**config.mk**
```make
export PLATFORM = asap7
export DESIGN_NAME = dds_cmd_parser
export DESIGN_NICKNAME = d
export VERILOG_FILES = /design/src/rtl/dds_cmd_parser.sv
export SDC_FILE = /design/constraint.sdc
export NUM_CORES = 1
export LEC_CHECK = 0
export ABC_AREA = 0
export BUFFER_PORTS_ARGS = -buffer_cell BUFx2_ASAP7_75t_R
export CORE_MARGIN = 2
export CORE_UTILIZATION = 30
export CORNER = WC
export CTS_CLUSTER_DIAMETER = 15
export CTS_CLUSTER_SIZE = 20
export DETAILED_ROUTE_END_ITERATION = 12
export PLACE_DENSITY_LB_ADDON = 0.25
export SLEW_MARGIN = 0
export SYNTH_ARGS = -nofsm -noshare
export SYNTH_HDL_FRONTEND = slang
export SYNTH_SLANG_ARGS = --single-unit
```
**constraint.sdc**
```tcl
# times in ps, capacitances in fF
create_clock -name clk -period 900 [get_ports clk]
set_input_delay 45 -clock clk [delete_from_list [all_inputs] [get_ports clk]]
set_output_delay 45 -clock clk [all_outputs]
set_load 1 [all_outputs]
```
**src/rtl/dds_cmd_parser.sv**
```systemverilog
// Framed command decoder feeding the DDS parameter bus. Parameters update
// atomically only after the whole frame (checksum and range) has been validated.
module dds_cmd_parser #(
  parameter logic [7:0]  HEADER      = 8'hA5,
  parameter int unsigned TIMEOUT_CYC = 100000,
  parameter logic [23:0] DEF_FC      = 24'd100000,
  parameter logic [23:0] DEF_FS      = 24'd1000,
  parameter logic [3:0]  DEF_MA      = 4'd5,
  parameter logic [15:0] DEF_FD      = 16'd1000
) (
  input  logic        clk,
  input  logic        rst_n,
  input  logic [7:0]  rx_data,
  input  logic        rx_valid,
  output logic [2:0]  mode,
  output logic [23:0] fc,
  output logic [23:0] fs,
  output logic [3:0]  ma,
  output logic [15:0] fd,
  output logic        upd,
  output logic        err,
  output logic [1:0]  err_code
);

  typedef enum logic [1:0] {S_IDLE, S_CMD, S_PAYLOAD, S_CHK} state_e;

  localparam logic [23:0] TMO_LAST = 24'(TIMEOUT_CYC - 1);

  state_e      state_q, state_d;
  logic [2:0]  cmd_q, cmd_d;
  logic [1:0]  len_q, len_d;
  logic [1:0]  cnt_q, cnt_d;
  logic [7:0]  xor_q, xor_d;
  logic [23:0] shadow_q, shadow_d;
  logic [23:0] tmo_q, tmo_d;
  logic [2:0]  mode_q, mode_d;
  logic [23:0] fc_q, fc_d, fs_q, fs_d;
  logic [3:0]  ma_q, ma_d;
  logic [15:0] fd_q, fd_d;
  logic        upd_q, upd_d, err_q, err_d;
  logic [1:0]  err_code_q, err_code_d;

  always_comb begin
    state_d    = state_q;
    cmd_d      = cmd_q;
    len_d      = len_q;
    cnt_d      = cnt_q;
    xor_d      = xor_q;
    shadow_d   = shadow_q;
    tmo_d      = '0;
    mode_d     = mode_q;
    fc_d       = fc_q;
    fs_d       = fs_q;
    ma_d       = ma_q;
    fd_d       = fd_q;
    upd_d      = 1'b0;
    err_d      = 1'b0;
    err_code_d = err_code_q;

    if (state_q != S_IDLE && !rx_valid) tmo_d = tmo_q + 24'd1;

    unique case (state_q)
      S_IDLE: begin
        if (rx_valid && rx_data == HEADER) state_d = S_CMD;
      end
      S_CMD: begin
        if (rx_valid) begin
          cmd_d    = rx_data[2:0];
          xor_d    = rx_data;
          shadow_d = '0;
          cnt_d    = '0;
          state_d  = S_PAYLOAD;
          unique case (rx_data)
            8'h01, 8'h04: len_d = 2'd1;
            8'h02, 8'h03: len_d = 2'd3;
            8'h05:        len_d = 2'd2;
            default: begin
              err_d      = 1'b1;
              err_code_d = 2'd2;
              state_d    = S_IDLE;
            end
          endcase
        end
      end
      S_PAYLOAD: begin
        if (rx_valid) begin
          shadow_d = {shadow_q[15:0], rx_data};
          xor_d    = xor_q ^ rx_data;
          cnt_d    = cnt_q + 2'd1;
          if (cnt_q + 2'd1 == len_q) state_d = S_CHK;
        end
      end
      S_CHK: begin
        if (rx_valid) begin
          state_d = S_IDLE;
          if (rx_data != xor_q) begin
            err_d      = 1'b1;
            err_code_d = 2'd1;
          end else begin
            upd_d = 1'b1;
            unique case (cmd_q)
              3'd1: if (shadow_q[2:0] > 3'd4) begin
                      upd_d = 1'b0; err_d = 1'b1; err_code_d = 2'd2;
                    end else mode_d = shadow_q[2:0];
              3'd2: fc_d = shadow_q;
              3'd3: fs_d = shadow_q;
              3'd4: if (shadow_q[3:0] > 4'd10) begin
                      upd_d = 1'b0; err_d = 1'b1; err_code_d = 2'd2;
                    end else ma_d = shadow_q[3:0];
              default: fd_d = shadow_q[15:0];
            endcase
          end
        end
      end
      default: state_d = S_IDLE;
    endcase

    // A byte arriving on the expiry cycle is still accepted; only true silence times out.
    if (state_q != S_IDLE && !rx_valid && tmo_q == TMO_LAST) begin
      state_d    = S_IDLE;
      tmo_d      = '0;
      err_d      = 1'b1;
      err_code_d = 2'd3;
    end
  end

  always_ff @(posedge clk or negedge rst_n) begin
    if (!rst_n) begin
      state_q    <= S_IDLE;
      cmd_q      <= '0;
      len_q      <= '0;
      cnt_q      <= '0;
      xor_q      <= '0;
      shadow_q   <= '0;
      tmo_q      <= '0;
      mode_q     <= '0;
      fc_q       <= DEF_FC;
      fs_q       <= DEF_FS;
      ma_q       <= DEF_MA;
      fd_q       <= DEF_FD;
      upd_q      <= 1'b0;
      err_q      <= 1'b0;
      err_code_q <= '0;
    end else begin
      state_q    <= state_d;
      cmd_q      <= cmd_d;
      len_q      <= len_d;
      cnt_q      <= cnt_d;
      xor_q      <= xor_d;
      shadow_q   <= shadow_d;
      tmo_q      <= tmo_d;
      mode_q     <= mode_d;
      fc_q       <= fc_d;
      fs_q       <= fs_d;
      ma_q       <= ma_d;
      fd_q       <= fd_d;
      upd_q      <= upd_d;
      err_q      <= err_d;
      err_code_q <= err_code_d;
    end
  end

  assign mode     = mode_q;
  assign fc       = fc_q;
  assign fs       = fs_q;
  assign ma       = ma_q;
  assign fd       = fd_q;
  assign upd      = upd_q;
  assign err      = err_q;
  assign err_code = err_code_q;

endmodule

```
==> results_dict.tcl, run 1 <==
set metrics [dict create \
    clock_latency_ps 128 \
    crit_path_end_kind "flop" \
    r2r-end "shadow_q[10]$_DFFE_PN0P_" \
    whs_endpoint "shadow_q[6]$_DFFE_PN0P_" \
    fp.dieW_um 22.36 \
    ys.flop_type "DFFASRHQNx1" \
    status "finished clean" \
    cts_buffers 17 \
    clock-sinks 140 \
    synth_seq_cells 140 \
    tns_ps 0 \
    grt_pass1_vias 6067 \
    cp_slowest_stage_delay_ps 145 \
    crit_type "flop to flop" \
    netlist_area_um2 101.2 \
    ioPinCount 86 \
    crit_chain "BUFx2 -> INVx1 -> OR3x1 -> BUFx2 -> NAND2x1 -> BUFx2 -> OAI22x1" \
    critPathArrivalTime_ps 717 \
    vias_per_cell 6.467 \
    wl_um 2265 \
    fin_crit_ps 607.9 \
    crit_family "buffers and inverters" \
    num_vias 6758 \
    drtIter0Drc 97 \
    slew_headroom 0.3152 \
    p_leak_uw 1.281 \
    cap_violations 0 \
    initial_utilization 0.3055 \
    cpMostUsedCell "BUFx2" \
    netlist_instances 671 \
    place.gp.congestion 0.5321 \
    cts_tree "built" \
    regToRegStartpoint "state_q[0]$_DFFE_PN0P_" \
    numPortBuffers 85 \
    coreArea_um2 331.2 \
    route.detailed.drc 0 \
    start_kind "flop" \
    die_area_um2 500.1 \
    h-tree-depth 4 \
    overflow 0 \
    worstHoldPathType "input port to flop" \
    fmax_mhz 1645 \
    ir_worst_vdd_v 0.001301 \
    setup_violations 0 \
    hold_viol_final 0 \
    min_from "rx_valid" \
    post-route-period-util 0.6754 \
    whs_ps 9.335 \
    grt.total_usage 0.05452 \
    fin_worst_skew_ps 10.32 \
    drt-pass1-iter-count 3 \
    crit_buf_inv 4 \
    root_buffer "BUFx4" \
    fin_util 0.3687 \
    yosys_warnings 1 \
    postRouteAntennaNets 0 \
    drive_gt1_frac 0.3128 \
    grt_max_degree 68 \
    power_density_mw_per_mm2 2810 \
    hold_depth 2 \
    synth.distinct_cells 39 \
    syn_area_per_cell_um2 0.1508 \
    grt_pass1_wl_um 3479 \
    cp_slowest_cell "DFFASRHQNx1" \
    rr_worst_depth 7 \
    slew_viol_final 0 \
    synthArstFlopShare 1.000 \
    die_y_um 22.36 \
    clk_path_buf_depth 2 \
    clkTransAtPathRegs_ps 26 \
    rsz0062_at_grt "no" \
    fp-row-count 67 \
    path_max_fanout 19 \
    area_growth_pct 20.70 \
    nNetsFinal 909 \
    worst_pin_slew_ps 219.1 \
    antenna_cells 0 \
    rrSetupSlack_ps 292 \
    dp_hpwl_um 1547 \
    crit_required_ps 1009 \
    yosysSeqAreaShare 0.5246 \
    layout_common_cells "140 x DFFASRHQNx1, 140 x TIEHIx1, 113 x BUFx2, 111 x INVx1, 53 x AND2x2" \
    wl_per_cell_um 2.167 \
]
==> sequential cells by signal (all words and copies together), names as in the netlist, 3 cells and up <==
signal / count
mode: 3
fd: 16
fc: 24
xor_q: 8
cmd_q: 3
shadow_q: 24
tmo_q: 24
ma: 4
fs: 24
==> timing repair <==
| action | CTS | global route |
|---|---|---|
| hold buffers | 22 | 0 |
| endpoints found under the hold margin | 88 | 0 |
| setup buffers | 0 | 0 |
==> synthesized netlist by cell type (all sizes together), types with 2 or more instances <==
cell type | number | area (um^2)
AO21 | 15 | 1.312
AND5 | 3 | 0.3499
NOR2 | 15 | 1.429
OA211 | 10 | 1.166
DFFASRHQN | 140 | 53.07
AOI221 | 7 | 1.429
OR2 | 10 | 0.9914
INV | 111 | 4.855
AND2 | 54 | 4.782
NAND2 | 49 | 4.287
AO32 | 8 | 0.9331
OA21 | 41 | 4.184
AND4 | 4 | 0.4082
OR4 | 16 | 1.662
AOI211 | 2 | 0.3499
AOI21 | 45 | 5.249
OR5 | 5 | 0.5832
XNOR2 | 9 | 1.443
AND3 | 19 | 1.677
OR3 | 28 | 2.449
BUF | 46 | 3.674
XOR2 | 6 | 0.9623
OAI22 | 16 | 2.333
OAI21 | 6 | 0.6998
==> final cells by class <==
type                            instances  area, um^2
Fill cell                            1673       209.1
Inverter                              111       4.855
Tap cell                              134       3.907
Tie cell                              140       6.124
Timing Repair Buffer                  115       8.573
Clock buffer                           18       3.441
Multi-Input combinational cell        373       39.51
Sequential cell                       140       53.07
Clock inverter                         14       2.610
==> cell families after synthesis <==
kind of cell    synth area share
other cells            0.0004324
buf+inv                  0.08432
simple gates              0.1856
compound gates            0.1812
flops                     0.5246
xor+xnor                 0.02378
==> per-layer routing <==
layer	vias up	routed length [um]	track usage
M2	3899	995	0.1340
M7	-	0	0
M6	0	0	0
M1	2511	-	-
M4	48	158	0.01718
M3	300	1072	0.1036
M5	0	39	0.01116
==> power by group <==
part | internal, uW | switching [uW] | total [uW] | leakage [uW]
clock network | 70.9 | 67.9 | 139 | 0.0973
logic | 32.7 | 38.7 | 72.2 | 0.834
registers | 120 | 11.7 | 132 | 0.350
total | 224 | 118 | 343 | 1.28
==> through the flow <==
stage | std cells | power, uW | worst slack, ps | area, um^2
2_1_floorplan | 810 | 193.6 | 386.1 | 107.2
3_3_place_gp | 991 | 204.7 | 312.8 | 114.3
3_5_place_dp | 991 | 205.1 | 304.6 | 114.3
4_1_cts | 1045 | 345.5 | 299.6 | 122.1
5_1_grt | 1045 | 355.5 | 270.7 | 122.1
6_report | 1045 | 343.1 | 292.1 | 122.1
==> worst max-delay path by stage <==
stage                      startpoint                  endpoint  slack, ps  depth (start not counted)
2_1_floorplan      tmo_q[0]$_DFF_PN0_       tmo_q[23]$_DFF_PN0_        386                          7
3_3_place_gp   state_q[0]$_DFFE_PN0P_  shadow_q[17]$_DFFE_PN0P_        313                          7
3_5_place_dp   state_q[0]$_DFFE_PN0P_  shadow_q[18]$_DFFE_PN0P_        305                          7
4_1_cts        state_q[0]$_DFFE_PN0P_  shadow_q[14]$_DFFE_PN0P_        300                          7
5_1_grt        state_q[0]$_DFFE_PN0P_  shadow_q[10]$_DFFE_PN0P_        271                          7
6_report       state_q[0]$_DFFE_PN0P_  shadow_q[10]$_DFFE_PN0P_        292                          7
Power figures use the tool's default switching activity.
==> inputs of run 2 (changes only) <==
- clock period: 900 -> 594 ps (I/O delays scaled with it)
==> run 2 against run 1 <==
Wire length up 0.18%. Utilization about the same. Largest power group unchanged. Clock skew down 1.7 ps. Critical path depth down 1. Power up 55%. Final cell count up 0.77%.
==> results_dict.tcl, run 2 (same netlist as run 1, synthesis figures left out) <==
set metrics [dict create \
    status "finished clean" \
    fin_crit_ps 528.6 \
    ioPinCount 86 \
    m4_usage 0.02078 \
    clock-sinks 140 \
    root_buffer "BUFx4" \
    post-route-period-util 0.8900 \
    r2r-end "fs[20]$_DFFE_PN0P_" \
    tns_ps 0 \
    coreArea_um2 331.2 \
    gr-usage-m3 0.1002 \
    clk_path_buf_depth 2 \
    fin_cells 1053 \
    ir_worst_vdd_v 0.001832 \
    rrSetupSlack_ps 65 \
    grtUsagem2 0.1381 \
    grt_pass1_wl_um 3545 \
    nNetsFinal 917 \
    rr_worst_depth 6 \
    slew_viol_final 0 \
    worst_pin_slew_ps 193.3 \
    nFillCells 1667 \
    path_max_fanout 32 \
    crit_path_end_kind "flop" \
    drtIter0Drc 121 \
    drt-pass1-iter-count 4 \
    fin_worst_skew_ps 8.653 \
    wl_um 2269 \
    num_vias 6961 \
    grt_pass1_vias 6189 \
    clock_latency_ps 128 \
    slew_headroom 0.3959 \
    fp.dieW_um 22.36 \
    cts_tree "built" \
    power_density_mw_per_mm2 4362 \
    area_growth_pct 20.78 \
    crit_required_ps 683 \
    dp_hpwl_um 1568 \
    critPathArrivalTime_ps 617 \
    clkTransAtPathRegs_ps 24 \
    fmax_mhz 1892 \
    route.detailed.drc 0 \
    antenna_cells 0 \
    vias_per_cell 6.611 \
    fp-row-count 67 \
    wl_per_cell_um 2.155 \
    die_y_um 22.36 \
    dpl_cell_area_um2 115.0 \
    layout_common_cells "140 x DFFASRHQNx1, 140 x TIEHIx1, 119 x BUFx2, 111 x INVx1, 53 x AND2x2" \
    crit_type "flop to flop" \
    place.gp.congestion 0.5413 \
    hold_viol_final 0 \
    overflow 0 \
    cap_violations 0 \
    grt_max_degree 70 \
    numPortBuffers 85 \
    h-tree-depth 4 \
    die_area_um2 500.1 \
    cts_buffers 17 \
    whs_ps 3.524 \
    post-place-cells 1000 \
    initial_utilization 0.3055 \
    worstHoldPathType "input port to asynchronous set/reset pin" \
    setup_violations 0 \
    busiest_layer "M2" \
    p_leak_uw 1.303 \
    postRouteAntennaNets 0 \
    grt.total_usage 0.05536 \
    fin_area_um2 122.2 \
    rsz0062_at_grt "no" \
    regToRegStartpoint "xor_q[5]$_DFFE_PN0P_" \
    drive_gt1_frac 0.3188 \
    crit_end "fs[20]$_DFFE_PN0P_" \
    startpoint "xor_q[5]$_DFFE_PN0P_" \
    start_kind "flop" \
]
## run 2: cell types whose count changed in the layout (fill, tap and decap cells not counted)
cell and change:
BUFx10 +3, BUFx2 +6, BUFx3 +2, BUFx8 +2
CKINVDCx5p33 -2, CKINVDCx6p67 -2, INVx4 -2, INVx5 +2
INVx6 +1, INVx8 -2
## run 2: how the worst min path moves through the flow
stage | to | slack [ps] | start
after floorplan | fc[10]$_DFFE_PN1P_ | -13 | rst_n
after global placement | fs[0]$_DFFE_PN0P_ | 65 | rst_n
after detailed placement | fs[0]$_DFFE_PN0P_ | 66 | rst_n
after CTS | fc[20]$_DFFE_PN0P_ | 1 | rst_n
after global routing | fc[20]$_DFFE_PN0P_ | 2 | rst_n
final | fs[14]$_DFFE_PN0P_ | 4 | rst_n
## run 2: where the power goes
| part | internal, uW | total [uW] | switching, uW |
|---|---|---|---|
| clock | 127 | 222 | 94.9 |
| combinational | 50.5 | 113 | 61.5 |
| sequential | 182 | 198 | 15.9 |
| total | 359 | 533 | 172 |
## run 2: timing repair
action,in CTS,in global routing
hold buffers,21,0
endpoints found under the hold margin,88,0
setup buffers,0,0
## run 2: through the flow
step                power (uW)  setup slack, ps  utilization
finish                   533.0            65.36       0.3690
global route             552.0            49.78       0.3690
CTS                      536.4            70.10       0.3690
detailed placement       312.2            77.61       0.3473
global placement         311.7            80.02       0.3473
floorplan                292.8            80.15            -
## run 2: area by class of cell
class | count | area, um^2 | share of cell area
flip-flops and latches | 140 | 53.07 | 0.4344
repair buffers | 123 | 9.185 | 0.07518
tie cells | 140 | 6.124 | 0.05012
clock buffers | 23 | 4.403 | 0.03604
well taps | 134 | 3.907 | 0.03198
inverters | 111 | 4.855 | 0.03974
clock inverters | 9 | 1.123 | 0.009189
multi-input cells | 373 | 39.51 | 0.3234
## run 2: worst max-delay path: stages, from the launching register on
cell and delay (ps):
DFFASRHQNx1 110, XNOR2x2 67, OR4x1 88, OR4x1 68, BUFx3 61, AND2x2 58, AOI21x1 18
## run 2: metal layers
layer  routed length, um  share of wire  vias up
M7                     0              0        -
M6                     0              0        0
M5                    44          0.019        0
M4                   175          0.077       56
M3                  1060           0.47      346
M2                   989           0.44     4032
M1                     -              -     2527
==> inputs of run 3 (changes only) <==
==> constraint.sdc (replaced) <==
# times in ps, capacitances in fF
create_clock -name clk -period 594 [get_ports clk]
set_input_delay 178.2 -clock clk [delete_from_list [all_inputs] [get_ports clk]]
set_output_delay 178.2 -clock clk [all_outputs]
set_load 1 [all_outputs]
==> run 3 against run 2 <==
Critical path depth unchanged. Non-clock buffer count fell by 4. Combinational power about the same. Count of clock-buffer cells in the layout shrank 5. Power fell by 1.7%. Final cell count down 0.38%. Critical path type unchanged. Largest cell class unchanged.
==> results_dict.tcl, run 3 (same netlist as run 1, synthesis figures left out) <==
set metrics [dict create \
    setup_violations 0 \
    clkTransAtPathRegs_ps 26 \
    ir_worst_vdd_v 0.001709 \
    die_y_um 22.36 \
    clock-sinks 140 \
    grt_max_degree 48 \
    crit_type "flop to flop" \
    fin_util 0.3723 \
    m4_length_um 166 \
    dpl_cell_area_um2 117.0 \
    vias_per_cell 6.435 \
    fin_crit_ps 522.1 \
    crit_required_ps 715 \
    worstHoldPathType "input port to asynchronous set/reset pin" \
    ctsHoldBuffers 0 \
    cts-resized-gates 0 \
    fmax_mhz 1915 \
    drive_gt1_frac 0.3158 \
    dp_hpwl_um 1625 \
    post-route-period-util 0.8790 \
    fp.dieW_um 22.36 \
    drt-pass1-iter-count 4 \
    top_layer "M5" \
    numPortBuffers 85 \
    root_buffer "BUFx4" \
    clk_path_buf_depth 2 \
    grt.total_usage 0.05351 \
    nNetsFinal 913 \
    fin_area_um2 123.3 \
    crit_path_end_kind "flop" \
    fp-row-count 67 \
    wl_um 2227 \
    grt_pass1_vias 6055 \
    postRouteAntennaNets 0 \
    cts_buffers 17 \
    coreArea_um2 331.2 \
    cts_tree "built" \
    place.gp.congestion 0.5548 \
    rsz0062_at_grt "no" \
    path_max_fanout 12 \
    layout_common_cells "140 x DFFASRHQNx1, 140 x TIEHIx1, 111 x INVx1, 105 x BUFx2, 53 x AND2x2" \
    power_density_mw_per_mm2 4252 \
    m2_length_um 974 \
    antenna_cells 0 \
    overflow 0 \
    slew_viol_final 0 \
    postCtsSetupBuffers 0 \
    ioPinCount 86 \
    total_power_uw 524.1 \
    start_kind "flop" \
    grt_pass1_wl_um 3417 \
    clock_latency_ps 126 \
    tns_ps 0 \
    h-tree-depth 4 \
    whs_ps 58.49 \
    cap_violations 0 \
    fin_worst_skew_ps 9.271 \
    status "finished clean" \
    wl_per_cell_um 2.123 \
    slew_headroom 0.4915 \
    worst_pin_slew_ps 162.7 \
    area_growth_pct 21.87 \
    die_area_um2 500.1 \
    hold_viol_final 0 \
    critPathArrivalTime_ps 643 \
    wl_m3_um 1049 \
    initial_utilization 0.3055 \
    num_vias 6750 \
    drtIter0Drc 186 \
    route.detailed.drc 0 \
    p_leak_uw 1.329 \
]
## run 3: cell count changes in the layout (fill, tap and decap cells not counted), sizes merged
| cell | delta |
|---|---|
| BUF | -9 |
| CKINVDC | +5 |
## run 3: report_power, final
part           internal [uW]  switching [uW]
clock                    110             103
combinational           50.9            59.5
sequential               182            17.6
## run 3: metrics by stage
| step | worst slack (ps) | std cells |
|---|---|---|
| after global placement | 10.05 | 1017 |
| after detailed placement | 8.849 | 1017 |
| after global routing | 63.72 | 1049 |
| after CTS | 76.78 | 1049 |
| after floorplan | 59.71 | 810 |
| final | 71.87 | 1049 |
## run 3: routing by layer
metal	track usage	vias to the layer above
M2	0.1298	3900
M6	0	0
M7	0	-
M3	0.1011	281
M5	0.01116	0
M4	0.01917	50
M1	-	2519
## run 3: final timing paths
kind / startpoint / to / slack [ps] / depth (start not counted)
setup / recovery: tmo_q[0]$_DFF_PN0_ / tmo_q[17]$_DFF_PN0_ / 72 / 6
hold / removal: rst_n / fs[1]$_DFFE_PN0P_ / 58 / 1
setup reg to reg: tmo_q[0]$_DFF_PN0_ / tmo_q[17]$_DFF_PN0_ / 72 / 6
hold reg to reg: shadow_q[6]$_DFFE_PN0P_ / shadow_q[14]$_DFFE_PN0P_ / 77 / 1
max in group asynchronous: rst_n / fc[9]$_DFFE_PN1P_ / 330 / 2
min in group clk: shadow_q[6]$_DFFE_PN0P_ / shadow_q[14]$_DFFE_PN0P_ / 77 / 1
## run 3: cell type report
type,instances,area (um^2)
timing repair buffer,119,9.492
clock inverter,14,2.770
multi-input combinational,373,39.51
inverter,111,4.855
sequential,140,53.07
clock buffer,18,3.543
fill,1672,207.9
tie,140,6.124
tap,134,3.907
## run 3: critical path, stage by stage (launching register included)
cell	delay [ps]
DFFASRHQNx1	119
OR5x1	91
BUFx2	51
NOR2x1	19
AND4x1	89
NOR2x1	89
AND2x2	59
